[src/rtl/peri_mems_mic_pkg.sv]
// rtl/peri_mems_mic_pkg.sv - register map, bit positions and FIFO entry type for the PDM mic array
package peri_mems_mic_pkg;

    localparam logic [1:0] ADDR_DATA   = 2'd0;
    localparam logic [1:0] ADDR_STATUS = 2'd1;
    localparam logic [1:0] ADDR_CTRL   = 2'd2;
    localparam logic [1:0] ADDR_THRESH = 2'd3;

    localparam int CTRL_EN_BIT     = 0;
    localparam int CTRL_N_LSB      = 1;
    localparam int CTRL_N_MSB      = 3;
    localparam int CTRL_STEREO_BIT = 4;
    localparam int STAT_OVF_BIT    = 7;
    localparam int STAT_TAG_BIT    = 6;

    localparam logic [7:0] CTRL_RESET = 8'h0C;

    localparam logic TAG_L = 1'b0;
    localparam logic TAG_R = 1'b1;

    typedef struct packed {
        logic [7:0] count;
        logic       tag;
    } fifo_entry_t;

    // Index of the last sample in a 2^N window; N=0 behaves as N=1.
    function automatic logic [6:0] win_last(input logic [2:0] n);
        logic [2:0] ne;
        ne = (n == 3'd0) ? 3'd1 : n;
        return 7'((8'd1 << ne) - 8'd1);
    endfunction

endpackage

[src/rtl/peri_mems_mic_array_if.sv]
// rtl/peri_mems_mic_array_if.sv - Wishbone register port of the PDM mic array
interface peri_mems_mic_array_if;

    logic       wb_we_i;
    logic [1:0] wb_adr_i;
    logic [7:0] wb_dat_i;
    logic       wb_stb_i;
    logic [7:0] wb_dat_o;
    logic       wb_ack_o;

    modport master (
        output wb_we_i, wb_adr_i, wb_dat_i, wb_stb_i,
        input  wb_dat_o, wb_ack_o
    );

    modport slave (
        input  wb_we_i, wb_adr_i, wb_dat_i, wb_stb_i,
        output wb_dat_o, wb_ack_o
    );

endinterface

[src/rtl/peri_sync_fifo.sv]
// rtl/peri_sync_fifo.sv - single-clock FIFO with registered storage and first-word fall-through head
module peri_sync_fifo #(
    parameter int Width = 9,
    parameter int Depth = 16
) (
    input  logic                       clk_i,
    input  logic                       rst_i,
    input  logic                       flush_i,
    input  logic                       push_i,
    input  logic [Width-1:0]           data_i,
    input  logic                       pop_i,
    output logic [Width-1:0]           data_o,
    output logic                       full_o,
    output logic                       empty_o,
    output logic [$clog2(Depth):0]     level_o
);

    localparam int AW = $clog2(Depth);
    localparam int LW = AW + 1;

    logic [Width-1:0] mem_q [Depth];
    logic [Width-1:0] mem_d [Depth];
    logic [AW-1:0]    wr_q, wr_d, rd_q, rd_d;
    logic [LW-1:0]    lvl_q, lvl_d;
    logic             do_push, do_pop;

    always_comb begin
        full_o  = (lvl_q == LW'(Depth));
        empty_o = (lvl_q == '0);
        do_pop  = pop_i && !empty_o;
        // A pop frees the slot, so a push while full still lands.
        do_push = push_i && (!full_o || do_pop);
        mem_d   = mem_q;
        wr_d    = wr_q;
        rd_d    = rd_q;
        if (do_push) begin
            mem_d[wr_q] = data_i;
            wr_d        = wr_q + AW'(1);
        end
        if (do_pop) begin
            rd_d = rd_q + AW'(1);
        end
        lvl_d = lvl_q + LW'(do_push) - LW'(do_pop);
        if (flush_i) begin
            wr_d  = '0;
            rd_d  = '0;
            lvl_d = '0;
        end
    end

    always_ff @(posedge clk_i) begin
        if (rst_i) begin
            wr_q  <= '0;
            rd_q  <= '0;
            lvl_q <= '0;
        end else begin
            wr_q  <= wr_d;
            rd_q  <= rd_d;
            lvl_q <= lvl_d;
        end
        mem_q <= mem_d;
    end

    assign data_o  = mem_q[rd_q];
    assign level_o = lvl_q;

endmodule

[src/rtl/peri_mems_mic_array.sv]
// rtl/peri_mems_mic_array.sv - PDM mic array: clock divider, per-channel ones counters, sample FIFO, Wishbone regs
// Build option PERI_MEMS_MIC_IRQ_EN enables THRESH and the level/overflow interrupt.
module peri_mems_mic_array
    import peri_mems_mic_pkg::*;
#(
    parameter int TicksPerHz = 2,
    parameter int Channels   = 2,
    parameter int FifoDepth  = 16
) (
    input  logic                  clk_i,
    input  logic                  rst_i,
    peri_mems_mic_array_if.slave  wb,
    output logic                  mic_clk_o,
    input  logic                  mic_data_i,
    output logic                  irq_o
);

    localparam int DW = $clog2(TicksPerHz + 1);
    localparam int LW = $clog2(FifoDepth) + 1;

    logic [7:0]    ctrl_q, ctrl_d;
    logic          ovf_q, ovf_d;
    logic          flush_q, flush_d;
    logic [DW-1:0] div_q, div_d;
    logic          mclk_q, mclk_d;
    logic [7:0]    acc_l_q, acc_l_d, acc_r_q, acc_r_d;
    logic [6:0]    cnt_l_q, cnt_l_d, cnt_r_q, cnt_r_d;
`ifdef PERI_MEMS_MIC_IRQ_EN
    logic [7:0]    thresh_q, thresh_d;
`endif

    logic          wr_en, rd_en, enable, stereo, tick, fall, rise;
    logic [6:0]    last;
    logic [7:0]    sum_l, sum_r, rdata;
    logic          push, pop, full, empty;
    logic [LW-1:0] level;
    fifo_entry_t   push_data, head;

    always_comb begin
        wr_en  = wb.wb_stb_i && wb.wb_we_i;
        rd_en  = wb.wb_stb_i && !wb.wb_we_i;
        enable = ctrl_q[CTRL_EN_BIT];
        stereo = (Channels == 2) && ctrl_q[CTRL_STEREO_BIT];
        last   = win_last(ctrl_q[CTRL_N_MSB:CTRL_N_LSB]);
        tick   = enable && !flush_q && (div_q == DW'(TicksPerHz - 1));
        // Sampling happens in the cycle before the registered clock edge.
        fall   = tick && mclk_q;
        rise   = tick && !mclk_q && stereo;
        sum_l  = acc_l_q + {7'd0, mic_data_i};
        sum_r  = acc_r_q + {7'd0, mic_data_i};

        ctrl_d  = ctrl_q;
        flush_d = wr_en && (wb.wb_adr_i == ADDR_CTRL);
        if (flush_d) begin
            ctrl_d = wb.wb_dat_i;
            if (Channels == 1) ctrl_d[CTRL_STEREO_BIT] = 1'b0;
        end

        div_d  = div_q;
        mclk_d = mclk_q;
        if (!enable || flush_q) begin
            div_d  = '0;
            mclk_d = 1'b0;
        end else if (tick) begin
            div_d  = '0;
            mclk_d = !mclk_q;
        end else begin
            div_d = div_q + DW'(1);
        end

        acc_l_d   = acc_l_q;
        cnt_l_d   = cnt_l_q;
        acc_r_d   = acc_r_q;
        cnt_r_d   = cnt_r_q;
        push      = 1'b0;
        push_data = '{count: sum_l, tag: TAG_L};
        if (flush_q) begin
            acc_l_d = '0;
            cnt_l_d = '0;
            acc_r_d = '0;
            cnt_r_d = '0;
        end else begin
            if (fall) begin
                if (cnt_l_q == last) begin
                    push    = 1'b1;
                    acc_l_d = '0;
                    cnt_l_d = '0;
                end else begin
                    acc_l_d = sum_l;
                    cnt_l_d = cnt_l_q + 7'd1;
                end
            end
            if (rise) begin
                if (cnt_r_q == last) begin
                    push      = 1'b1;
                    push_data = '{count: sum_r, tag: TAG_R};
                    acc_r_d   = '0;
                    cnt_r_d   = '0;
                end else begin
                    acc_r_d = sum_r;
                    cnt_r_d = cnt_r_q + 7'd1;
                end
            end
        end

        pop   = rd_en && (wb.wb_adr_i == ADDR_DATA) && !empty;
        ovf_d = ovf_q;
        if (wr_en && (wb.wb_adr_i == ADDR_STATUS) && wb.wb_dat_i[STAT_OVF_BIT]) ovf_d = 1'b0;
        if (push && full && !pop) ovf_d = 1'b1;

`ifdef PERI_MEMS_MIC_IRQ_EN
        thresh_d = thresh_q;
        if (wr_en && (wb.wb_adr_i == ADDR_THRESH)) thresh_d = wb.wb_dat_i;
`endif

        rdata = '0;
        case (wb.wb_adr_i)
            ADDR_DATA:   rdata = empty ? 8'h00 : head.count;
            ADDR_STATUS: begin
                rdata[STAT_OVF_BIT] = ovf_q;
                rdata[STAT_TAG_BIT] = empty ? TAG_L : head.tag;
                rdata[5:0]          = 6'(level);
            end
            ADDR_CTRL:   rdata = ctrl_q;
`ifdef PERI_MEMS_MIC_IRQ_EN
            ADDR_THRESH: rdata = thresh_q;
`else
            ADDR_THRESH: rdata = 8'h00;
`endif
        endcase
    end

    always_ff @(posedge clk_i) begin
        if (rst_i) begin
            ctrl_q   <= CTRL_RESET;
            ovf_q    <= 1'b0;
            flush_q  <= 1'b0;
            div_q    <= '0;
            mclk_q   <= 1'b0;
            acc_l_q  <= '0;
            cnt_l_q  <= '0;
            acc_r_q  <= '0;
            cnt_r_q  <= '0;
`ifdef PERI_MEMS_MIC_IRQ_EN
            thresh_q <= '0;
`endif
        end else begin
            ctrl_q   <= ctrl_d;
            ovf_q    <= ovf_d;
            flush_q  <= flush_d;
            div_q    <= div_d;
            mclk_q   <= mclk_d;
            acc_l_q  <= acc_l_d;
            cnt_l_q  <= cnt_l_d;
            acc_r_q  <= acc_r_d;
            cnt_r_q  <= cnt_r_d;
`ifdef PERI_MEMS_MIC_IRQ_EN
            thresh_q <= thresh_d;
`endif
        end
    end

    peri_sync_fifo #(
        .Width ($bits(fifo_entry_t)),
        .Depth (FifoDepth)
    ) u_fifo (
        .clk_i   (clk_i),
        .rst_i   (rst_i),
        .flush_i (flush_q),
        .push_i  (push),
        .data_i  (push_data),
        .pop_i   (pop),
        .data_o  (head),
        .full_o  (full),
        .empty_o (empty),
        .level_o (level)
    );

    assign wb.wb_ack_o = wb.wb_stb_i;
    assign wb.wb_dat_o = rdata;
    assign mic_clk_o   = mclk_q;
`ifdef PERI_MEMS_MIC_IRQ_EN
    assign irq_o = ((thresh_q != 8'h00) && (8'(level) >= thresh_q)) || ovf_q;
`else
    assign irq_o = 1'b0;
`endif

endmodule

[src/flat_wrapper.sv]
// flat-port wrapper written by rule: the top's interface ports become plain ports
module peri_mems_mic_array_flat import peri_mems_mic_pkg::*;
#(
    parameter int TicksPerHz = 2,
    parameter int Channels   = 2,
    parameter int FifoDepth  = 16
)
  (clk_i, rst_i, mic_clk_o, mic_data_i, irq_o, wb_wb_we_i, wb_wb_adr_i, wb_wb_dat_i, wb_wb_stb_i, wb_wb_dat_o, wb_wb_ack_o);
  peri_mems_mic_array_if wb_i ();
  input  logic clk_i;
  input  logic rst_i;
  output logic mic_clk_o;
  input  logic mic_data_i;
  output logic irq_o;
  input wire logic [$bits(wb_i.wb_we_i)-1:0] wb_wb_we_i;
  input wire logic [$bits(wb_i.wb_adr_i)-1:0] wb_wb_adr_i;
  input wire logic [$bits(wb_i.wb_dat_i)-1:0] wb_wb_dat_i;
  input wire logic [$bits(wb_i.wb_stb_i)-1:0] wb_wb_stb_i;
  output wire logic [$bits(wb_i.wb_dat_o)-1:0] wb_wb_dat_o;
  output wire logic [$bits(wb_i.wb_ack_o)-1:0] wb_wb_ack_o;
  assign wb_i.wb_we_i = wb_wb_we_i;
  assign wb_i.wb_adr_i = wb_wb_adr_i;
  assign wb_i.wb_dat_i = wb_wb_dat_i;
  assign wb_i.wb_stb_i = wb_wb_stb_i;
  assign wb_wb_dat_o = wb_i.wb_dat_o;
  assign wb_wb_ack_o = wb_i.wb_ack_o;
  peri_mems_mic_array #(.TicksPerHz(TicksPerHz), .Channels(Channels), .FifoDepth(FifoDepth)) u_core (.clk_i(clk_i), .rst_i(rst_i), .wb(wb_i), .mic_clk_o(mic_clk_o), .mic_data_i(mic_data_i), .irq_o(irq_o));
endmodule
[config.mk]
export PLATFORM = asap7
export DESIGN_NAME = peri_mems_mic_array_flat
export DESIGN_NICKNAME = d
export VERILOG_FILES = /design/src/rtl/peri_mems_mic_pkg.sv /design/src/rtl/peri_mems_mic_array_if.sv /design/src/rtl/peri_sync_fifo.sv /design/src/rtl/peri_mems_mic_array.sv /design/src/flat_wrapper.sv
export SDC_FILE = /design/constraint.sdc
export NUM_CORES = 1
export LEC_CHECK = 0
export BUFFER_PORTS_ARGS = -buffer_cell BUFx4_ASAP7_75t_R
export CORE_MARGIN = 2.5
export CORE_UTILIZATION = 60
export CORNER = BC
export DETAILED_ROUTE_END_ITERATION = 8
export PLACE_DENSITY_LB_ADDON = 0.05
export SETUP_SLACK_MARGIN = 50.0
export SLEW_MARGIN = 20
export SYNTH_ARGS = -nofsm -noshare
export SYNTH_HDL_FRONTEND = slang
export SYNTH_SLANG_ARGS = --single-unit
export TNS_END_PERCENT = 50
[constraint.sdc]
# times in ps, capacitances in fF
create_clock -name clk_i -period 439 [get_ports clk_i]
set_input_delay 21.95 -clock clk_i [delete_from_list [all_inputs] [get_ports clk_i]]
set_output_delay 21.95 -clock clk_i [all_outputs]
set_load 1 [all_outputs]
[asap7_excerpts/config.mk]
# From asap7/config.mk (excerpt)
# The design's config.mk overrides what is set with ?=.
export DONT_USE_CELLS          = *x1p*_ASAP7* *xp*_ASAP7*
export DONT_USE_CELLS          += SDF* ICG*
export MIN_ROUTING_LAYER       ?= M2
export MIN_CLK_ROUTING_LAYER   ?= M4
export MAX_ROUTING_LAYER       ?= M7
[asap7_excerpts/tech.lef]
# From asap7/lef/asap7_tech_1x_201209.lef (excerpt)
LAYER M2
  TYPE ROUTING ;
  DIRECTION HORIZONTAL ;
  WIDTH 0.018 ;
  PITCH 0.045 0.036 ;
END M2
LAYER M3
  TYPE ROUTING ;
  DIRECTION VERTICAL ;
  PITCH 0.036 ;
  WIDTH 0.018 ;
END M3
LAYER M4
  TYPE ROUTING ;
  DIRECTION HORIZONTAL ;
  PITCH 0.048 ;
  WIDTH 0.024 ;
END M4
LAYER M5
  TYPE ROUTING ;
  DIRECTION VERTICAL ;
  PITCH 0.048 ;
  WIDTH 0.024 ;
END M5
LAYER M6
  TYPE ROUTING ;
  DIRECTION HORIZONTAL ;
  PITCH 0.064 ;
  WIDTH 0.032 ;
END M6
LAYER M7
  TYPE ROUTING ;
  DIRECTION VERTICAL ;
  PITCH 0.064 ;
  WIDTH 0.032 ;
  TYPE ROUTING ;
  DIRECTION VERTICAL ;
END M7
# From asap7/lef/asap7sc7p5t_28_R_1x_220121a.lef (excerpt)
SITE asap7sc7p5t
  CLASS CORE ;
  SIZE 0.054 BY 0.270 ;
END asap7sc7p5t
[asap7_excerpts/setRC.tcl]
# From asap7/setRC.tcl (excerpt)
# kohm/um and fF/um, for estimates until the routed wires are extracted.
set_layer_rc -layer M2 -resistance 4.62311E-02 -capacitance 1.84542E-01
set_layer_rc -layer M3 -resistance 3.63251E-02 -capacitance 1.53955E-01
set_layer_rc -layer M4 -resistance 2.03083E-02 -capacitance 1.89434E-01
set_layer_rc -layer M5 -resistance 1.93005E-02 -capacitance 1.71593E-01
set_layer_rc -layer M6 -resistance 1.18619E-02 -capacitance 1.76146E-01
set_layer_rc -layer M7 -resistance 1.25311E-02 -capacitance 1.47030E-01
set_wire_rc -signal -resistance 3.23151E-02 -capacitance 1.73323E-01
set_wire_rc -clock -resistance 5.13971E-02 -capacitance 1.44549E-01
[asap7_excerpts/cells.lib]
/* An excerpt, not the whole library; the values are those that the flow read. Cells: for some kinds
   of gate, the type with the most total area after synthesis of the first run. Some cells of the
   worst setup path after layout of the first run are included. Delay tables are given for some arcs
   of that path. The other tables are samples, cut to their first index points. All files have the
   units and conditions of the first. Other cells, attributes and tables are omitted. */
/* asap7/lib/NLDM/asap7sc7p5t_AO_RVT_FF_nldm_211120.lib.gz */
library (asap7sc7p5t_AO_RVT_FF_nldm_211120) {
  delay_model : table_lookup;
  capacitive_load_unit (1,ff);
  leakage_power_unit : "1pW";
  time_unit : "1ps";
  voltage_unit : "1V";
  input_threshold_pct_fall : 50;
  input_threshold_pct_rise : 50;
  nom_temperature : 0;
  nom_voltage : 0.77;
  output_threshold_pct_fall : 50;
  output_threshold_pct_rise : 50;
  slew_lower_threshold_pct_fall : 10;
  slew_lower_threshold_pct_rise : 10;
  slew_upper_threshold_pct_fall : 90;
  slew_upper_threshold_pct_rise : 90;
  operating_conditions (PVT_0P77V_0C) {
    process : 1;
    temperature : 0;
    voltage : 0.77;
  }
  cell (AO21x1_ASAP7_75t_R) {
    area : 0.08748;
    leakage_power () {
      value : 82.0151;
    }
    pin (Y) {
      direction : output;
      function : "(A1 * A2) + (B)";
    }
    pin (A1) {
      direction : input;
      capacitance : 0.620008;
      rise_capacitance : 0.620008;
      fall_capacitance : 0.611597;
    }
    pin (A2) {
      direction : input;
      capacitance : 0.634173;
      rise_capacitance : 0.634173;
      fall_capacitance : 0.634001;
    }
    pin (B) {
      direction : input;
      capacitance : 0.634463;
      rise_capacitance : 0.626818;
      fall_capacitance : 0.634463;
    }
  }
}
/* asap7/lib/NLDM/asap7sc7p5t_INVBUF_RVT_FF_nldm_220122.lib.gz */
library (asap7sc7p5t_INVBUF_RVT_FF_nldm_211120) {
  cell (INVx1_ASAP7_75t_R) {
    area : 0.04374;
    leakage_power () {
      value : 32.6162;
    }
    pin (Y) {
      direction : output;
      function : "!A";
    }
    pin (A) {
      direction : input;
      capacitance : 0.683716;
      rise_capacitance : 0.683678;
      fall_capacitance : 0.683716;
    }
  }
}
/* asap7/lib/NLDM/asap7sc7p5t_OA_RVT_FF_nldm_211120.lib.gz */
library (asap7sc7p5t_OA_RVT_FF_nldm_211120) {
  cell (OA21x2_ASAP7_75t_R) {
    area : 0.10206;
    leakage_power () {
      value : 118.393;
    }
    pin (Y) {
      direction : output;
      function : "(A1 * B) + (A2 * B)";
    }
    pin (A1) {
      direction : input;
      capacitance : 0.618357;
      rise_capacitance : 0.61012;
      fall_capacitance : 0.618357;
    }
    pin (A2) {
      direction : input;
      capacitance : 0.64849;
      rise_capacitance : 0.64849;
      fall_capacitance : 0.648421;
    }
    pin (B) {
      direction : input;
      capacitance : 0.636321;
      rise_capacitance : 0.636321;
      fall_capacitance : 0.629252;
    }
  }
}
/* asap7/lib/NLDM/asap7sc7p5t_SIMPLE_RVT_FF_nldm_211120.lib.gz */
library (asap7sc7p5t_SIMPLE_RVT_FF_nldm_250407) {
  lu_table_template (delay_template_7x7) {
    variable_1 : input_net_transition;
    variable_2 : total_output_net_capacitance;
  }
  cell (AND2x2_ASAP7_75t_R) {
    area : 0.08748;
    pin (Y) {
      direction : output;
      function : "(A * B)";
      timing () {
        related_pin : "B";
        timing_sense : positive_unate;
        timing_type : combinational;
        cell_rise (delay_template_7x7) {
          index_1 ("5, 10, 20, 40, 80, 160, 320");
          index_2 ("1.44, 2.88, 5.76, 11.52, 23.04, 46.08, 92.16");
          values ( \
            "14.5526, 17.064, 21.3821, 29.3052, 44.6323, 75.0805, 135.871", \
            "16.0074, 18.5079, 22.8394, 30.7643, 46.0984, 76.553, 137.348", \
            "18.674, 21.1732, 25.5252, 33.439, 48.7714, 79.2408, 140.036", \
            "22.2, 24.7497, 29.1523, 37.1895, 52.5519, 83.0027, 143.811", \
            "26.787, 29.3834, 33.8191, 41.8233, 57.2419, 87.7866, 148.593", \
            "32.2677, 35.0826, 39.6322, 47.6557, 62.9111, 93.4601, 154.605", \
            "38.3376, 41.5458, 46.4652, 54.6509, 69.957, 100.328, 161.188" \
          );
        }
      }
    }
    pin (A) {
      direction : input;
      capacitance : 0.565527;
      rise_capacitance : 0.565527;
      fall_capacitance : 0.554236;
    }
    pin (B) {
      direction : input;
      capacitance : 0.577011;
      rise_capacitance : 0.576139;
      fall_capacitance : 0.577011;
    }
  }
  cell (NAND2x1_ASAP7_75t_R) {
    area : 0.08748;
    cell_leakage_power : 73.0228;
    leakage_power () {
      value : 73.0228;
    }
    pin (Y) {
      direction : output;
      function : "(!A) + (!B)";
    }
    pin (A) {
      direction : input;
      capacitance : 1.07898;
      rise_capacitance : 1.07898;
      fall_capacitance : 1.04531;
    }
    pin (B) {
      direction : input;
      capacitance : 1.08055;
      rise_capacitance : 1.07894;
      fall_capacitance : 1.08055;
    }
  }
  cell (XOR2x2_ASAP7_75t_R) {
    area : 0.16038;
    pin (Y) {
      direction : output;
      function : "(A * !B) + (!A * B)";
      timing () {
        related_pin : "A";
        timing_sense : non_unate;
        timing_type : combinational;
        cell_rise (delay_template_7x7) {
          index_1 ("5, 10, 20, 40, 80, 160, 320");
          index_2 ("1.44, 2.88, 5.76, 11.52, 23.04, 46.08, 92.16");
          values ( \
            "23.4709, 26.0977, 30.5693, 38.6187, 54.0005, 84.4399, 145.205", \
            "24.9618, 27.5928, 32.0635, 40.1134, 55.4939, 85.9426, 146.701", \
            "27.5547, 30.1879, 34.6614, 42.7134, 58.1006, 88.5449, 149.304", \
            "31.3886, 34.001, 38.463, 46.5056, 61.9142, 92.3565, 153.093", \
            "37.0121, 39.6316, 44.0942, 52.1406, 67.5065, 97.9539, 158.701", \
            "45.4209, 48.0438, 52.5235, 60.5976, 75.9754, 106.402, 167.142", \
            "58.165, 60.816, 65.3113, 73.4073, 88.825, 119.302, 180.009" \
          );
        }
      }
    }
    pin (A) {
      direction : input;
      capacitance : 0.995826;
      rise_capacitance : 0.918719;
      fall_capacitance : 0.995826;
    }
    pin (B) {
      direction : input;
      capacitance : 1.08174;
      rise_capacitance : 1.08174;
      fall_capacitance : 1.0752;
    }
  }
}
/* asap7/lib/NLDM/asap7sc7p5t_SEQ_RVT_FF_nldm_220123.lib */
library (asap7sc7p5t_SEQ_RVT_FF_nldm_220123) {
  power_lut_template (passive_power_template_7x1) {
    variable_1 : input_transition_time;
  }
  cell (DFFHQNx1_ASAP7_75t_R) {
    area : 0.2916;
    leakage_power () {
      value : 150.698;
    }
    pin (QN) {
      direction : output;
      function : "IQN";
    }
    pin (CLK) {
      direction : input;
      capacitance : 0.52201;
      rise_capacitance : 0.517449;
      fall_capacitance : 0.52201;
      internal_power () {
        when : "(!D * !QN)";
        fall_power (passive_power_template_7x1) {
          index_1 ("5, 10");
          values ( \
            "0.729938, 0.724046" \
          );
        }
      }
    }
    pin (D) {
      direction : input;
      capacitance : 0.62135;
      rise_capacitance : 0.62135;
      fall_capacitance : 0.619256;
    }
    ff (IQN,IQNN) {
      clocked_on : "CLK";
      next_state : "!D";
    }
  }
}
=== After elaboration in Yosys (flattened, before gate mapping) ===
Index checks and enable logic that the tools add are counted.

* Bits in read-only memories: 0
* Bits in writable memories: 0
* Bits in latches: 0
* Memories kept: 0
* Output and inout bits: 11
* Input bits: 15
* Logic and storage cells: 108
* Flip-flop bits (word level): 200

* Shift-type cells: 1
* Add/sub/neg operators: 10
* $lt $le $gt $ge: 3
* Reductions and logical operators: 33
* Div/mod/pow operators: 0
* Bitwise gates (word level): 2
* Muxes and demuxes: 24
* Equality and inequality tests: 7
* $mul: 0

{| class="wikitable"
|+ Operators with widths
! operator !! number
|-
| bitwise mux 144 bit || 1
|-
| two-way mux 9 bit || 6
|-
| binary-select mux 9 bit (select 4 bit) || 1
|-
| demux 9 bit (select 4 bit) || 1
|-
| one-hot mux 8 bit (4 select lines) || 1
|-
| two-way mux 8 bit || 3
|-
| logical AND 1 bit || 17
|-
| adder 8 x 1 -> 8 bit || 2
|-
| adder 7 x 1 -> 7 bit, second input constant || 2
|-
| == test 7 bit || 2
|-
| two-way mux 7 bit || 2
|-
| >= comparator 5 bit, second input constant || 2
|-
| NOT 4 -> 5 bit || 2
|-
| adder 4 x 1 -> 4 bit, second input constant || 2
|-
| two-way mux 1 bit || 8
|-
| zero test 1 bit || 7
|-
| left shift 1 x 3 -> 7 bit, first input constant || 1
|-
| subtractor 7 x 1 -> 7 bit, second input constant || 1
|-
| adder 5 x 1 -> 5 bit || 1
|-
| == test 5 bit, second input constant || 1
|-
| zero test 5 bit || 1
|-
| less-than comparator 5 x 1 -> 1 bit, second input constant || 1
|-
| subtractor 5 x 1 -> 5 bit || 1
|-
| == test 2 x 1 -> 1 bit, second input constant || 2
|-
| other kinds (9) || 12
|}

=== Logic depth before layout (Yosys ltp) ===
Gate-level depths: netlist of the first run.

* Word-level depth: 13
* Depth in mapped cells: 16
* Mapped depth without buffers: 12

=== Cells and area by module ===
A second synthesis of the first run with hierarchy kept.

* Cells, all modules: 1209
* Area, all modules: 152.959 µm²

{| class="wikitable"
|+ Modules (own cells, without submodules)
! module !! cells an instance !! area each (µm²) !! times used
|-
| peri_sync_fifo || 847 || 108.300 || 1
|-
| peri_mems_mic_array || 362 || 44.659 || 1
|}

=== Worst setup path after synthesis of the first run ===
No wires, ideal clock.

* Kind: register to register
* From: reg u_core.u_fifo.lvl_q[2] (netlist: u_core.u_fifo.level_o[2])
* To: reg u_core.u_fifo.lvl_q[4] (netlist: u_core.u_fifo.level_o[4])
* Arrival: 316.9 ps
* Required time: 424.0 ps
* Cell stages (with the launch flop): 14
* Library setup time: 15.0 ps
* Path slack: 107.1 ps
* Path buffers: 1
* Cell sequence: DFFHQNx1 > AND5x1 > NOR3x1 > AND3x1 > OR3x1 > OAI21x1 > BUFx3 > OA21x2 > NOR2x1 > FAx1 > NOR2x1 > AO32x1 > XNOR2x2 > AND2x2

* Cells in the longest elaborated chain, start to end: 8

{| class="wikitable"
|+ Ends and longest elaborated chain
! item !! RTL line !! RTL
|-
| from (decl) || peri_sync_fifo.sv:24 || <nowiki>logic [LW-1:0] lvl_q, lvl_d;</nowiki>
|-
| from (signal assigned) || peri_sync_fifo.sv:59 || <nowiki>lvl_q <= lvl_d;</nowiki>
|-
| zero test 5 bit || peri_sync_fifo.sv:29 || <nowiki>empty_o = (lvl_q == '0);</nowiki>
|-
| zero test 1 bit || peri_sync_fifo.sv:30, peri_mems_mic_array.sv:106 ||
|-
| logical AND 1 bit || peri_mems_mic_array.sv:106 || <nowiki>pop = rd_en && (wb.wb_adr_i == ADDR_DATA) && !empty;</nowiki>
|-
| logical AND 1 bit || peri_sync_fifo.sv:30 || <nowiki>do_pop = pop_i && !empty_o;</nowiki>
|-
| logical OR 1 bit || peri_sync_fifo.sv:32 || <nowiki>do_push = push_i && (!full_o || do_pop);</nowiki>
|-
| logical AND 1 bit || peri_sync_fifo.sv:32 ||
|-
| adder 5 x 1 -> 5 bit || peri_sync_fifo.sv:43 || <nowiki>lvl_d = lvl_q + LW'(do_push) - LW'(do_pop);</nowiki>
|-
| subtractor 5 x 1 -> 5 bit * || peri_sync_fifo.sv:43 ||
|}

Mark *: on every way between the ends. The rest lies on a longest branch, timed or not.
A chain may end at the register's enable or synchronous reset.

=== Worst setup path after layout of the first run ===
* From: reg u_core.ctrl_q[3]
* To: reg u_core.u_fifo.lvl_q[4] (netlist: u_core.u_fifo.level_o[4])

* Cells in the longest elaborated chain, start to end: 13

{| class="wikitable"
|+ Ends and longest elaborated chain
! item !! RTL line !! RTL
|-
| from (decl) || peri_mems_mic_array.sv:21 || <nowiki>logic [7:0] ctrl_q, ctrl_d;</nowiki>
|-
| from (signal assigned) || peri_mems_mic_array.sv:148 || <nowiki>ctrl_q <= ctrl_d;</nowiki>
|-
| zero test 3 bit || peri_mems_mic_pkg.sv:29 || <nowiki>ne = (n == 3'd0) ? 3'd1 : n;</nowiki>
|-
| two-way mux 3 bit * || peri_mems_mic_pkg.sv:29 ||
|-
| left shift 1 x 3 -> 7 bit * || peri_mems_mic_pkg.sv:30 || <nowiki>return 7'((8'd1 << ne) - 8'd1);</nowiki>
|-
| subtractor 7 x 1 -> 7 bit * || peri_mems_mic_pkg.sv:30 ||
|-
| == test 7 bit || peri_mems_mic_array.sv:84 || <nowiki>if (cnt_l_q == last) begin</nowiki>
|-
| two-way mux 1 bit || peri_mems_mic_array.sv:84 ||
|-
| two-way mux 1 bit || peri_mems_mic_array.sv:83 || <nowiki>if (fall) begin</nowiki>
|-
| two-way mux 1 bit || peri_mems_mic_array.sv:94 || <nowiki>if (cnt_r_q == last) begin</nowiki>
|-
| two-way mux 1 bit * || peri_mems_mic_array.sv:93 || <nowiki>if (rise) begin</nowiki>
|-
| two-way mux 1 bit * || peri_mems_mic_array.sv:77 || <nowiki>if (flush_q) begin</nowiki>
|-
| logical AND 1 bit * || peri_sync_fifo.sv:32 ||
|-
| adder 5 x 1 -> 5 bit * || peri_sync_fifo.sv:43 ||
|-
| subtractor 5 x 1 -> 5 bit * || peri_sync_fifo.sv:43 ||
|}

Marked as above.

=== Use of the excerpt's cells after synthesis of the first run ===
{| class="wikitable"
|+ Cells by type
! library cell !! number !! area of all instances (µm²)
|-
| DFFHQNx1 || 200 || 58.320
|-
| NAND2x1 || 228 || 19.945
|-
| OA21x2 || 178 || 18.167
|-
| AO21x1 || 58 || 5.074
|-
| INVx1 || 100 || 4.374
|-
| AND2x2 || 42 || 3.674
|-
| XOR2x2 || 7 || 1.123
|-
| other types (31) || 391 || 40.795
|-
| all cells || 1204 || 151.472
|}

=== Slew, load and delay along the final worst setup path of the first run ===
With extracted wires. A load is pins plus wire; the timer also models wire resistance, so a delay can differ from the table's value at that load.

* Kind: register to register
* Clock arrival at the launching flip-flop: 64.2 ps

{| class="wikitable"
|+ Arc by arc
! library cell !! pins !! transitions !! input wire delay (ps) !! input slew (ps) !! output load (fF) !! cell delay (ps) !! arrival at the output (ps)
|-
| DFFHQNx1 || CLK to QN || rise to rise || 0.0 || 15.4 || 6.65 || 56.9 || 121.0
|-
| BUFx3 || A to Y || rise to rise || 0.4 || 48.3 || 10.38 || 28.5 || 149.9
|-
| XOR2x2 || A to Y || rise to rise || 1.9 || 26.7 || 1.19 || 28.4 || 180.1
|-
| OAI22x1 || B1 to Y || rise to fall || 0.1 || 8.6 || 1.38 || 9.5 || 189.8
|-
| AND3x1 || C to Y || fall to fall || 0.0 || 16.5 || 0.70 || 14.9 || 204.7
|-
| OA211x2 || C to Y || fall to fall || 0.1 || 6.4 || 6.03 || 34.7 || 239.5
|-
| OAI21x1 || A1 to Y || fall to rise || 1.8 || 24.3 || 15.42 || 48.9 || 290.1
|-
| OA21x2 || A2 to Y || rise to rise || 1.0 || 100.7 || 2.35 || 31.2 || 322.4
|-
| NOR2x1 || B to Y || rise to fall || 0.2 || 13.4 || 1.74 || 10.6 || 333.1
|-
| FAx1 || CI to CON || fall to rise || 0.1 || 18.1 || 2.97 || 29.4 || 362.6
|-
| NOR2x1 || B to Y || rise to fall || 0.2 || 50.8 || 0.62 || 11.4 || 374.1
|-
| AO32x1 || A3 to Y || fall to fall || 0.0 || 14.0 || 1.04 || 25.0 || 399.2
|-
| XNOR2x2 || B to Y || fall to rise || 0.1 || 10.7 || 0.70 || 20.7 || 420.0
|-
| AND2x2 || B to Y || rise to rise || 0.1 || 7.0 || 0.73 || 13.9 || 434.0
|}

* Arrival: 434.0 ps
* Required time: 495.1 ps
* Path slack: 61.1 ps

==> results of run 1 <==
## final timing paths
| path | end |
|---|---|
| setup reg to reg | u_core.u_fifo.level_o[4] |
| hold reg to reg | u_core.u_fifo.mem_q[88] |
| setup / recovery | u_core.u_fifo.level_o[4] |
| hold / removal | u_core.ctrl_q[3] |
## sequential cells by signal, indices dropped and copies added, names as in the netlist
name                   cells
u_core.mic_clk_o           1
u_core.ovf_q               1
u_core.u_fifo.mem_q      144
u_core.acc_r_q             8
u_core.div_q               2
u_core.u_fifo.wr_q         4
u_core.flush_q             1
u_core.ctrl_q              8
u_core.cnt_r_q             7
u_core.acc_l_q             8
u_core.u_fifo.rd_q         4
u_core.u_fifo.level_o      5
u_core.cnt_l_q             7
## kinds of logic (layout without fill, tap and decap cells)
logic type                 after synthesis  count (layout)  synth area share
xor gates and xnor gates                28              28           0.02965
and+or+nand+nor                        432             432            0.2547
adders and majority gates                1               1          0.001348
DFF                                    200             200            0.3850
other                                    1               1         0.0002888
buffers and inverters                  195             185           0.08490
AOI/OAI and AO/OA                      347             347            0.2441
## tightest hold or removal path, cell delays in order
cell    delay (ps)
BUFx2           11
BUFx4           17
BUFx2           15
AO21x1          13
## stage by stage
| step | util | hold WS (ps) |
|---|---|---|
| global placement | 0.6044 | 38.49 |
| global route | 0.6350 | 0.2748 |
| detailed placement | 0.6044 | 38.44 |
| floorplan | - | 18.35 |
| finish | 0.6350 | 2.422 |
| CTS | 0.6345 | 1.322 |
## repair_timing
item	in CTS	in global routing
setup endpoints to repair	0	4
endpoints found under the hold margin	11	0
hold buffers	20	0
resized for setup	0	3
## layout make-up
class,instances,area [um2]
Multi-Input combinational cell,808,80.25
Clock buffer,21,4.141
Sequential cell,200,58.35
Clock inverter,11,1.852
Timing Repair Buffer,51,4.811
Tie cell,1,0.04374
Tap cell,116,3.383
Inverter,102,4.505
Fill cell,1326,90.44
## synth_stat cells, drive strengths merged (2+ instances only)
library cell	instances
OR4	12
AO21	58
AO22	5
BUF	93
AOI211	2
DFFHQN	200
OAI21	18
AND4	4
XNOR2	21
OR5	3
AND2	42
INV	102
NAND2	228
AND3	37
OA21	178
AO222	6
AND5	5
XOR2	7
OAI22	3
OA211	66
AO32	2
NOR2	28
OR3	46
AOI21	6
OR2	25
## routing by layer
metal	vias up	routed length, um	GRT usage
M1	3968	-	-
M7	-	0	0
M5	0	46	0.01242
M6	0	0	0
M4	40	237	0.01568
M3	502	1352	0.1542
M2	5649	1230	0.1967
## report_power, final
part,total [mW],internal (mW),switching (mW)
Sequential,0.686,0.685,0.00156
Combinational,0.0257,0.0126,0.0130
Clock,0.571,0.286,0.286
## cell usage in the layout (no fill, tap or decap), types with 12 or more instances in the layout
| master | synthesis | final |
|---|---|---|
| INVx1 | 100 | 100 |
| OAI21x1 | 18 | 18 |
| OR2x2 | 25 | 25 |
| BUFx2 | 51 | 21 |
| XNOR2x2 | 21 | 21 |
| OR3x1 | 46 | 46 |
| AO21x1 | 58 | 58 |
| AND2x2 | 42 | 42 |
| OR4x1 | 12 | 12 |
| AND3x1 | 37 | 37 |
| BUFx4 | 0 | 25 |
| BUFx10 | 0 | 16 |
| NOR2x1 | 28 | 28 |
| OA21x2 | 178 | 178 |
| DFFHQNx1 | 200 | 198 |
| OA211x2 | 66 | 66 |
| NAND2x1 | 228 | 228 |
==> impl_metrics.tcl, run 1 <==
set metrics [dict create \
    outcome "completed" \
    fin_ws_ps 61.11 \
    startpoint_type "flip-flop" \
    clock_skew_ps 6.469 \
    synthArstFlopShare 0 \
    end_kind "flip-flop" \
    cap_violations 0 \
    place_hpwl_mm 1.815 \
    syn_inst 1204 \
    grt_pass1_wl_mm 4.481 \
    drc_errors 0 \
    crit_path_max_incr_delay_ps 57 \
    finalHoldViolCount 0 \
    die_area_um2 436.3 \
    period_needed_ps 377.9 \
    cpMaxStageDelayCell "DFFHQNx1" \
    rows 58 \
    crit_top_cell "NOR2x1" \
    grt_usage 0.07836 \
    ios 26 \
    path_class "flip-flop to flip-flop" \
    fp.dieH_um 20.89 \
    hold_start "rst_i" \
    period_share 0.8608 \
    finalPower_mw 1.283 \
    p_leak_nw 115.5 \
    layout-drive-gt1-share 0.3643 \
    synth.yosys.warnings 1 \
    routedWlPerCell_um 2.189 \
    hold-path-cell-count 4 \
    clock_latency_ps 66 \
    avgSynthCellArea_um2 0.1258 \
    finalSetupTns_ps 0 \
    ant_nets 0 \
    num_vias 10160 \
    crit_buf_inv 1 \
    netlist.top_cell.by_area "DFFHQNx1" \
    ir_drop_uv 4540 \
    synth_area_um2 151.5 \
    worst_r2r_startpoint "u_core.ctrl_q[3]" \
    core_um2 247.8 \
    synth-seq-cells 200 \
    drtIter0Drc 230 \
    ys_types 38 \
    placed_area_um2 149.8 \
    detail_route.wirelength_mm 2.868 \
    arrival_ps 434 \
    cts.path.max_buffers 2 \
    crit_chain "BUFx3 > XOR2x2 > OAI22x1 > AND3x1 > OA211x2 > OAI21x1 > OA21x2 > NOR2x1 > FAx1 > NOR2x1 > AO32x1 > XNOR2x2 > AND2x2" \
    ff2ff_path_depth 13 \
    cts_buffers 17 \
    fin_area_um2 157.3 \
    final_nets 1197 \
    grt_overflow 0 \
    cts.sinks 200 \
    p_per_area_nw_per_um2 8156 \
    cts_setup_buffers 0 \
    cp_max_fo 20 \
    cp_num_cells 13 \
    grt_max_degree 88 \
    port_buffers 24 \
    vias_per_cell 7.755 \
    synth_ff_type "DFFHQNx1" \
    finalWeightedCongestion 0.5401 \
    fmax_mhz 2646 \
    crit_start "u_core.ctrl_q[3]" \
    crit_family "compound AO/OA/AOI/OAI gates" \
    min_path_type "input port to flip-flop" \
    seq_area_frac_synth 0.3850 \
    area_delta_synth_final_pct 3.869 \
    tightest_slew_ps 170.4 \
    root_buffer "BUFx4" \
    placedCellCount 1258 \
    cts_htree_levels 4 \
    required_ps 495 \
    slew_viol_final 0 \
    final_cell_count_no_fill 1310 \
    finalSetupViolCount 0 \
    start_util 0.6113 \
    relSlewSlack 0.4674 \
    synth_fp_nets 1220 \
    rsz0062_at_grt "false" \
    cts.clk_slew.worst_paths_ps 15 \
    grt_pass1_vias 8835 \
    antenna_cells 0 \
    synth_top_cell_area_share 0.3850 \
    drtPass1Iterations 4 \
    dp_slack_ps 62.92 \
    fp.dieW_um 20.89 \
    cts_tree "done" \
    timing.reg2reg.setup_slack_ps 61 \
    synth.area.top_cells "DFFHQNx1 (39%), NAND2x1 (13%), OA21x2 (12%)" \
]
(Power assumes the default switching activity.)
==> run 2, diff against run 1 <==
--- a/config.mk
+++ b/config.mk
@@ -11,6 +11,7 @@
 export CORNER = BC
 export DETAILED_ROUTE_END_ITERATION = 8
 export PLACE_DENSITY_LB_ADDON = 0.05
+export RECOVER_POWER = 50
 export SETUP_SLACK_MARGIN = 50.0
 export SLEW_MARGIN = 20
 export SYNTH_ARGS = -nofsm -noshare
==> impl_metrics.tcl, run 2 (synthesized netlist as in run 1, its figures left out) <==
set metrics [dict create \
    outcome "completed" \
    cpMaxStageDelayCell "DFFHQNx1" \
    port_buffers 24 \
    grt_usage 0.07836 \
    grt_pass1_vias 8835 \
    grt_max_degree 88 \
    detail_route.wirelength_mm 2.868 \
    clock_skew_ps 6.681 \
    rows 58 \
    fp.dieW_um 20.89 \
    cts_setup_buffers 0 \
    crit_top_cell "NOR2x1" \
    cts_tree "done" \
    routed-wl-m3_mm 1.362 \
    finalPower_mw 1.283 \
    drtIter0Drc 236 \
    place_hpwl_mm 1.815 \
    min_path_type "input port to flip-flop" \
    num_vias 10140 \
    root_buffer "BUFx4" \
    wl_m4_um 234 \
    cp_max_fo 20 \
    drc_errors 0 \
    core_um2 247.8 \
    tightest_slew_ps 170.9 \
    internal-power_uw 982.7 \
    finalSetupViolCount 0 \
    cts_buffers 17 \
    switching_share 0.2339 \
    arrival_ps 440 \
    ant_nets 0 \
    finalHoldViolCount 0 \
    slew_viol_final 0 \
    regMostFlops "u_core.u_fifo.mem_q" \
    drtPass1Iterations 4 \
    routedWlPerCell_um 2.189 \
    die_area_um2 436.3 \
    n_fill_cell 1327 \
    antenna_cells 0 \
    largest_reg_flops 144 \
    area_delta_synth_final_pct 3.716 \
    pwr-share-comb 0.020 \
    end_kind "flip-flop" \
    clock_latency_ps 66 \
    final_cell_mix "NAND2x1 (228), DFFHQNx1 (198), OA21x2 (178)" \
    ir_drop_uv 4539 \
    finalWeightedCongestion 0.5401 \
    required_ps 495 \
    period_needed_ps 383.7 \
    rsz0062_at_grt "false" \
    cts.sinks 200 \
    period_share 0.8741 \
    p_sw_uw 300.1 \
    finalSetupTns_ps 0 \
    layout-drive-gt1-share 0.3626 \
    p_leak_nw 115.3 \
    final_nets 1197 \
    final_common_cell "NAND2x1" \
    relSlewSlack 0.4660 \
    fmax_mhz 2606 \
    power_frac_seq 0.535 \
    grt_overflow 0 \
    cts_htree_levels 4 \
    grt_pass1_wl_mm 4.481 \
    cts.path.max_buffers 2 \
    ios 26 \
    fp.dieH_um 20.89 \
    start_util 0.6113 \
    cap_violations 0 \
    wl_m2_mm 1.223 \
    crit_path_max_incr_delay_ps 57 \
    p_clk_frac 0.445 \
    p_per_area_nw_per_um2 8166 \
    cts.clk_slew.worst_paths_ps 15 \
    vias_per_cell 7.737 \
    path_class "flip-flop to flip-flop" \
    startpoint_type "flip-flop" \
    crit_chain "BUFx2 > XOR2x2 > OAI22x1 > AND3x1 > OA211x2 > OAI21x1 > OA21x2 > NOR2x1 > FAx1 > NOR2x1 > AO32x1 > XNOR2x2 > AND2x2" \
]
[run 2: area by class of cell]
| class | count | area, um2 | area share |
|---|---|---|---|
| Multi-Input combinational cell | 808 | 80.07 | 0.5097 |
| Sequential cell | 200 | 58.35 | 0.3714 |
| Timing Repair Buffer | 51 | 4.768 | 0.03035 |
| Inverter | 102 | 4.491 | 0.02858 |
| Clock buffer | 21 | 4.141 | 0.02636 |
| Tap cell | 116 | 3.383 | 0.02153 |
| Clock inverter | 11 | 1.852 | 0.01179 |
| Tie cell | 1 | 0.04374 | 0.0002784 |
[run 2: power groups by stage]
stage	registers (mW)	clock network, mW	logic [mW]
after floorplan	0.711	0	0.0157
after global placement	0.712	0	0.0219
after detailed placement	0.712	0	0.0219
after CTS	0.687	0.573	0.0257
after global routing	0.685	0.594	0.0267
final	0.686	0.571	0.0256
[run 2: what timing repair did]
item	in CTS	in global routing
setup endpoints to repair	0	4
hold buffers	20	0
gates resized for setup	0	3
endpoints found under the hold margin	11	0
[run 2: final timing paths]
check,startpoint,end,slack [ps],cells past startpoint
max,u_core.ctrl_q[3],u_core.u_fifo.level_o[4],55,13
min,rst_i,u_core.ctrl_q[3],3,4
max reg2reg,u_core.ctrl_q[3],u_core.u_fifo.level_o[4],55,13
min reg2reg,u_core.u_fifo.mem_q[88],u_core.u_fifo.mem_q[88],44,2
[run 2: layer usage]
metal	GRT usage	part of all wire	vias to the layer above
M5	0.01242	0.016	0
M1	-	-	3968
M4	0.01568	0.082	41
M2	0.1967	0.43	5645
M7	0	0	-
M3	0.1542	0.47	482
M6	0	0	0
[run 2: metrics by stage]
step / std cells / worst slack [ps] / hold WS [ps] / cell area [um2] / util
CTS: 1310 / 66.00 / 1.322 / 157.2 / 0.6345
global route: 1310 / 45.30 / 0.2748 / 157.1 / 0.6340
global placement: 1258 / 67.53 / 38.49 / 149.8 / 0.6044
finish: 1310 / 55.26 / 2.504 / 157.1 / 0.6340
detailed placement: 1258 / 62.92 / 38.44 / 149.8 / 0.6044
floorplan: 1204 / 107.1 / 18.35 / 151.5 / -
[run 2: critical path, delay by kind of cell, from the launching register on]
kind / cells / cell delay, ps
AOI/OAI and AO/OA: 5 / 149
xor gates and xnor gates: 2 / 51
adders and majority gates: 1 / 29
buffers and inverters: 1 / 34
DFF: 1 / 57
and+or+nand+nor: 4 / 51
==> run 3, diff against run 2 <==
--- a/config.mk
+++ b/config.mk
@@ -7,7 +7,7 @@
 export LEC_CHECK = 0
 export BUFFER_PORTS_ARGS = -buffer_cell BUFx4_ASAP7_75t_R
 export CORE_MARGIN = 2.5
-export CORE_UTILIZATION = 60
+export CORE_UTILIZATION = 57
 export CORNER = BC
 export DETAILED_ROUTE_END_ITERATION = 8
 export PLACE_DENSITY_LB_ADDON = 0.05
==> constraint.sdc (replaced) <==
# times in ps, capacitances in fF
create_clock -name clk_i -period 350 [get_ports clk_i]
set_input_delay 17.5 -clock clk_i [delete_from_list [all_inputs] [get_ports clk_i]]
set_output_delay 17.5 -clock clk_i [all_outputs]
set_load 1 [all_outputs]
==> impl_metrics.tcl, run 3 (synthesized netlist as in run 1, its figures left out) <==
set metrics [dict create \
    outcome "completed" \
    port_buffers 24 \
    final_cell_mix "NAND2x1 (215), DFFHQNx1 (195), OA21x2 (178)" \
    routedWlPerCell_um 2.478 \
    layout-drive-gt1-share 0.4311 \
    grt_pass1_wl_mm 4.850 \
    clock_skew_ps 5.730 \
    cts.path.max_buffers 2 \
    p_clk_frac 0.441 \
    finalSetupTns_ps 0 \
    cp-endpoint "u_core.u_fifo.mem_q[69]" \
    cpMaxStageDelayCell "DFFHQNx1" \
    core_um2 258.9 \
    cts_htree_levels 4 \
    antenna_cells 0 \
    placed_area_um2 152.4 \
    cts_tree "done" \
    crit_start "u_core.ctrl_q[3]" \
    drc_errors 0 \
    pwr-share-comb 0.023 \
    startpoint_type "flip-flop" \
    regMostFlops "u_core.u_fifo.mem_q" \
    required_ps 405 \
    fp.dieH_um 21.30 \
    relSlewSlack 0.6616 \
    area_delta_synth_final_pct 11.85 \
    vias_per_cell 7.695 \
    grt_usage 0.08176 \
    min_path_type "input port to flip-flop" \
    grt_overflow 0 \
    grt_max_degree 45 \
    final_common_cell "NAND2x1" \
    crit_buf_inv 5 \
    cap_violations 0 \
    finalWeightedCongestion 0.5854 \
    grt_pass1_vias 8985 \
    finalSetupViolCount 0 \
    r2r-end "u_core.u_fifo.mem_q[69]" \
    fp.dieW_um 21.30 \
    root_buffer "BUFx4" \
    period_needed_ps 329.8 \
    crit_top_cell "BUFx2" \
    finalHoldViolCount 0 \
    cts.sinks 200 \
    arrival_ps 385 \
    crit_path_max_incr_delay_ps 54 \
    worst_r2r_startpoint "u_core.ctrl_q[3]" \
    path_class "flip-flop to flip-flop" \
    rows 59 \
    tightest_slew_ps 108.3 \
    largest_reg_flops 144 \
    p_leak_nw 133.4 \
    cp_num_cells 13 \
    cts_buffers 17 \
    rsz0062_at_grt "true" \
    crit_chain "BUFx2 > XOR2x2 > OA22x2 > OR5x1 > AOI211x1 > BUFx2 > OAI21x1 > BUFx2 > BUFx6f > OR3x1 > BUFx2 > NAND2x1 > OA21x2" \
    ff2ff_path_depth 13 \
    holdWs_ps 3.865 \
    power_frac_seq 0.536 \
    period_share 0.9424 \
    drtPass1Iterations 4 \
    num_vias 10900 \
    die_area_um2 453.7 \
    fin_area_um2 169.4 \
    ant_nets 0 \
    clock_latency_ps 65 \
    detail_route.wirelength_mm 3.512 \
    p_per_area_nw_per_um2 9474 \
    drtIter0Drc 209 \
    final_nets 1302 \
    fmax_mhz 3032 \
    cp_max_fo 18 \
    finalPower_mw 1.605 \
    slew_viol_final 0 \
    p_sw_uw 397.2 \
    ios 26 \
    internal-power_mw 1.208 \
    crit_family "buffers and inverters" \
    cts.clk_slew.worst_paths_ps 15 \
    switching_share 0.2475 \
    end_kind "flip-flop" \
    ir_drop_uv 6492 \
    place_hpwl_mm 1.974 \
    start_util 0.5850 \
    timing.reg2reg.setup_slack_ps 20 \
]
-- run 3: layer usage --
metal	track usage	up-vias	routed length, um	share of wire
M1	-	4179	-	-
M2	0.2061	5976	1414	0.40
M3	0.1598	706	1672	0.48
M4	0.01906	43	389	0.11
M5	0.01146	0	35	0.010
M6	0	0	0	0
M7	0	-	0	0
-- run 3: worst min path at each step --
stage	slack, ps	startpoint	end	depth (start not counted)
after CTS	0.8	rst_i	u_core.ctrl_q[3]	4
final	4	wb_wb_dat_i[7]	u_core.ctrl_q[7]	4
after global placement	35	rst_i	u_core.flush_q	2
after detailed placement	35	rst_i	u_core.flush_q	2
after global routing	-0.004	wb_wb_dat_i[7]	u_core.ctrl_q[7]	4
after floorplan	14	rst_i	u_core.flush_q	1
-- run 3: final cells by class --
cell class                      count  area (um2)
Fill cell                        1389       89.51
Clock inverter                     13       2.726
Clock buffer                       19       3.718
Timing Repair Buffer              154       15.19
Inverter                          102       4.549
Tie cell                            1     0.04374
Tap cell                          118       3.441
Multi-Input combinational cell    810       81.36
Sequential cell                   200       58.39
-- run 3: power by group through the flow --
stage | combinational, mW | clock (mW) | sequential [mW]
2_1_floorplan | 0.0199 | 0 | 0.892
3_3_place_gp | 0.0289 | 0 | 0.892
3_5_place_dp | 0.0289 | 0 | 0.892
4_1_cts | 0.0349 | 0.709 | 0.861
5_1_grt | 0.0380 | 0.737 | 0.859
6_report | 0.0365 | 0.709 | 0.860
-- run 3: timing repair --
action / in CTS / in global routing
setup buffers: 13 / 19
endpoints found under the hold margin: 12 / 8
gates cloned: 8 / 28
hold buffers: 19 / 9
resized for setup: 44 / 93
endpoints found under the setup margin: 80 / 152
pin swaps: 15 / 31
-- run 3: stage by stage --
| step | cells | setup slack, ps | util |
|---|---|---|---|
| floorplan | 1204 | 24.93 | - |
| global placement | 1289 | 26.20 | 0.5888 |
| detailed placement | 1289 | 19.61 | 0.5888 |
| CTS | 1361 | 33.95 | 0.6316 |
| global route | 1417 | 12.49 | 0.6543 |
| finish | 1417 | 20.15 | 0.6543 |
-- run 3: worst reg2reg max path, stage by stage, from the launching register on --
cell and delay [ps]:
DFFHQNx1 54, BUFx2 22, XOR2x2 19, OA22x2 19, OR5x1 27, AOI211x1 15, BUFx2 19, OAI21x1 9
BUFx2 23, BUFx6f 21, OR3x1 20, BUFx2 33, NAND2x1 24, OA21x2 17
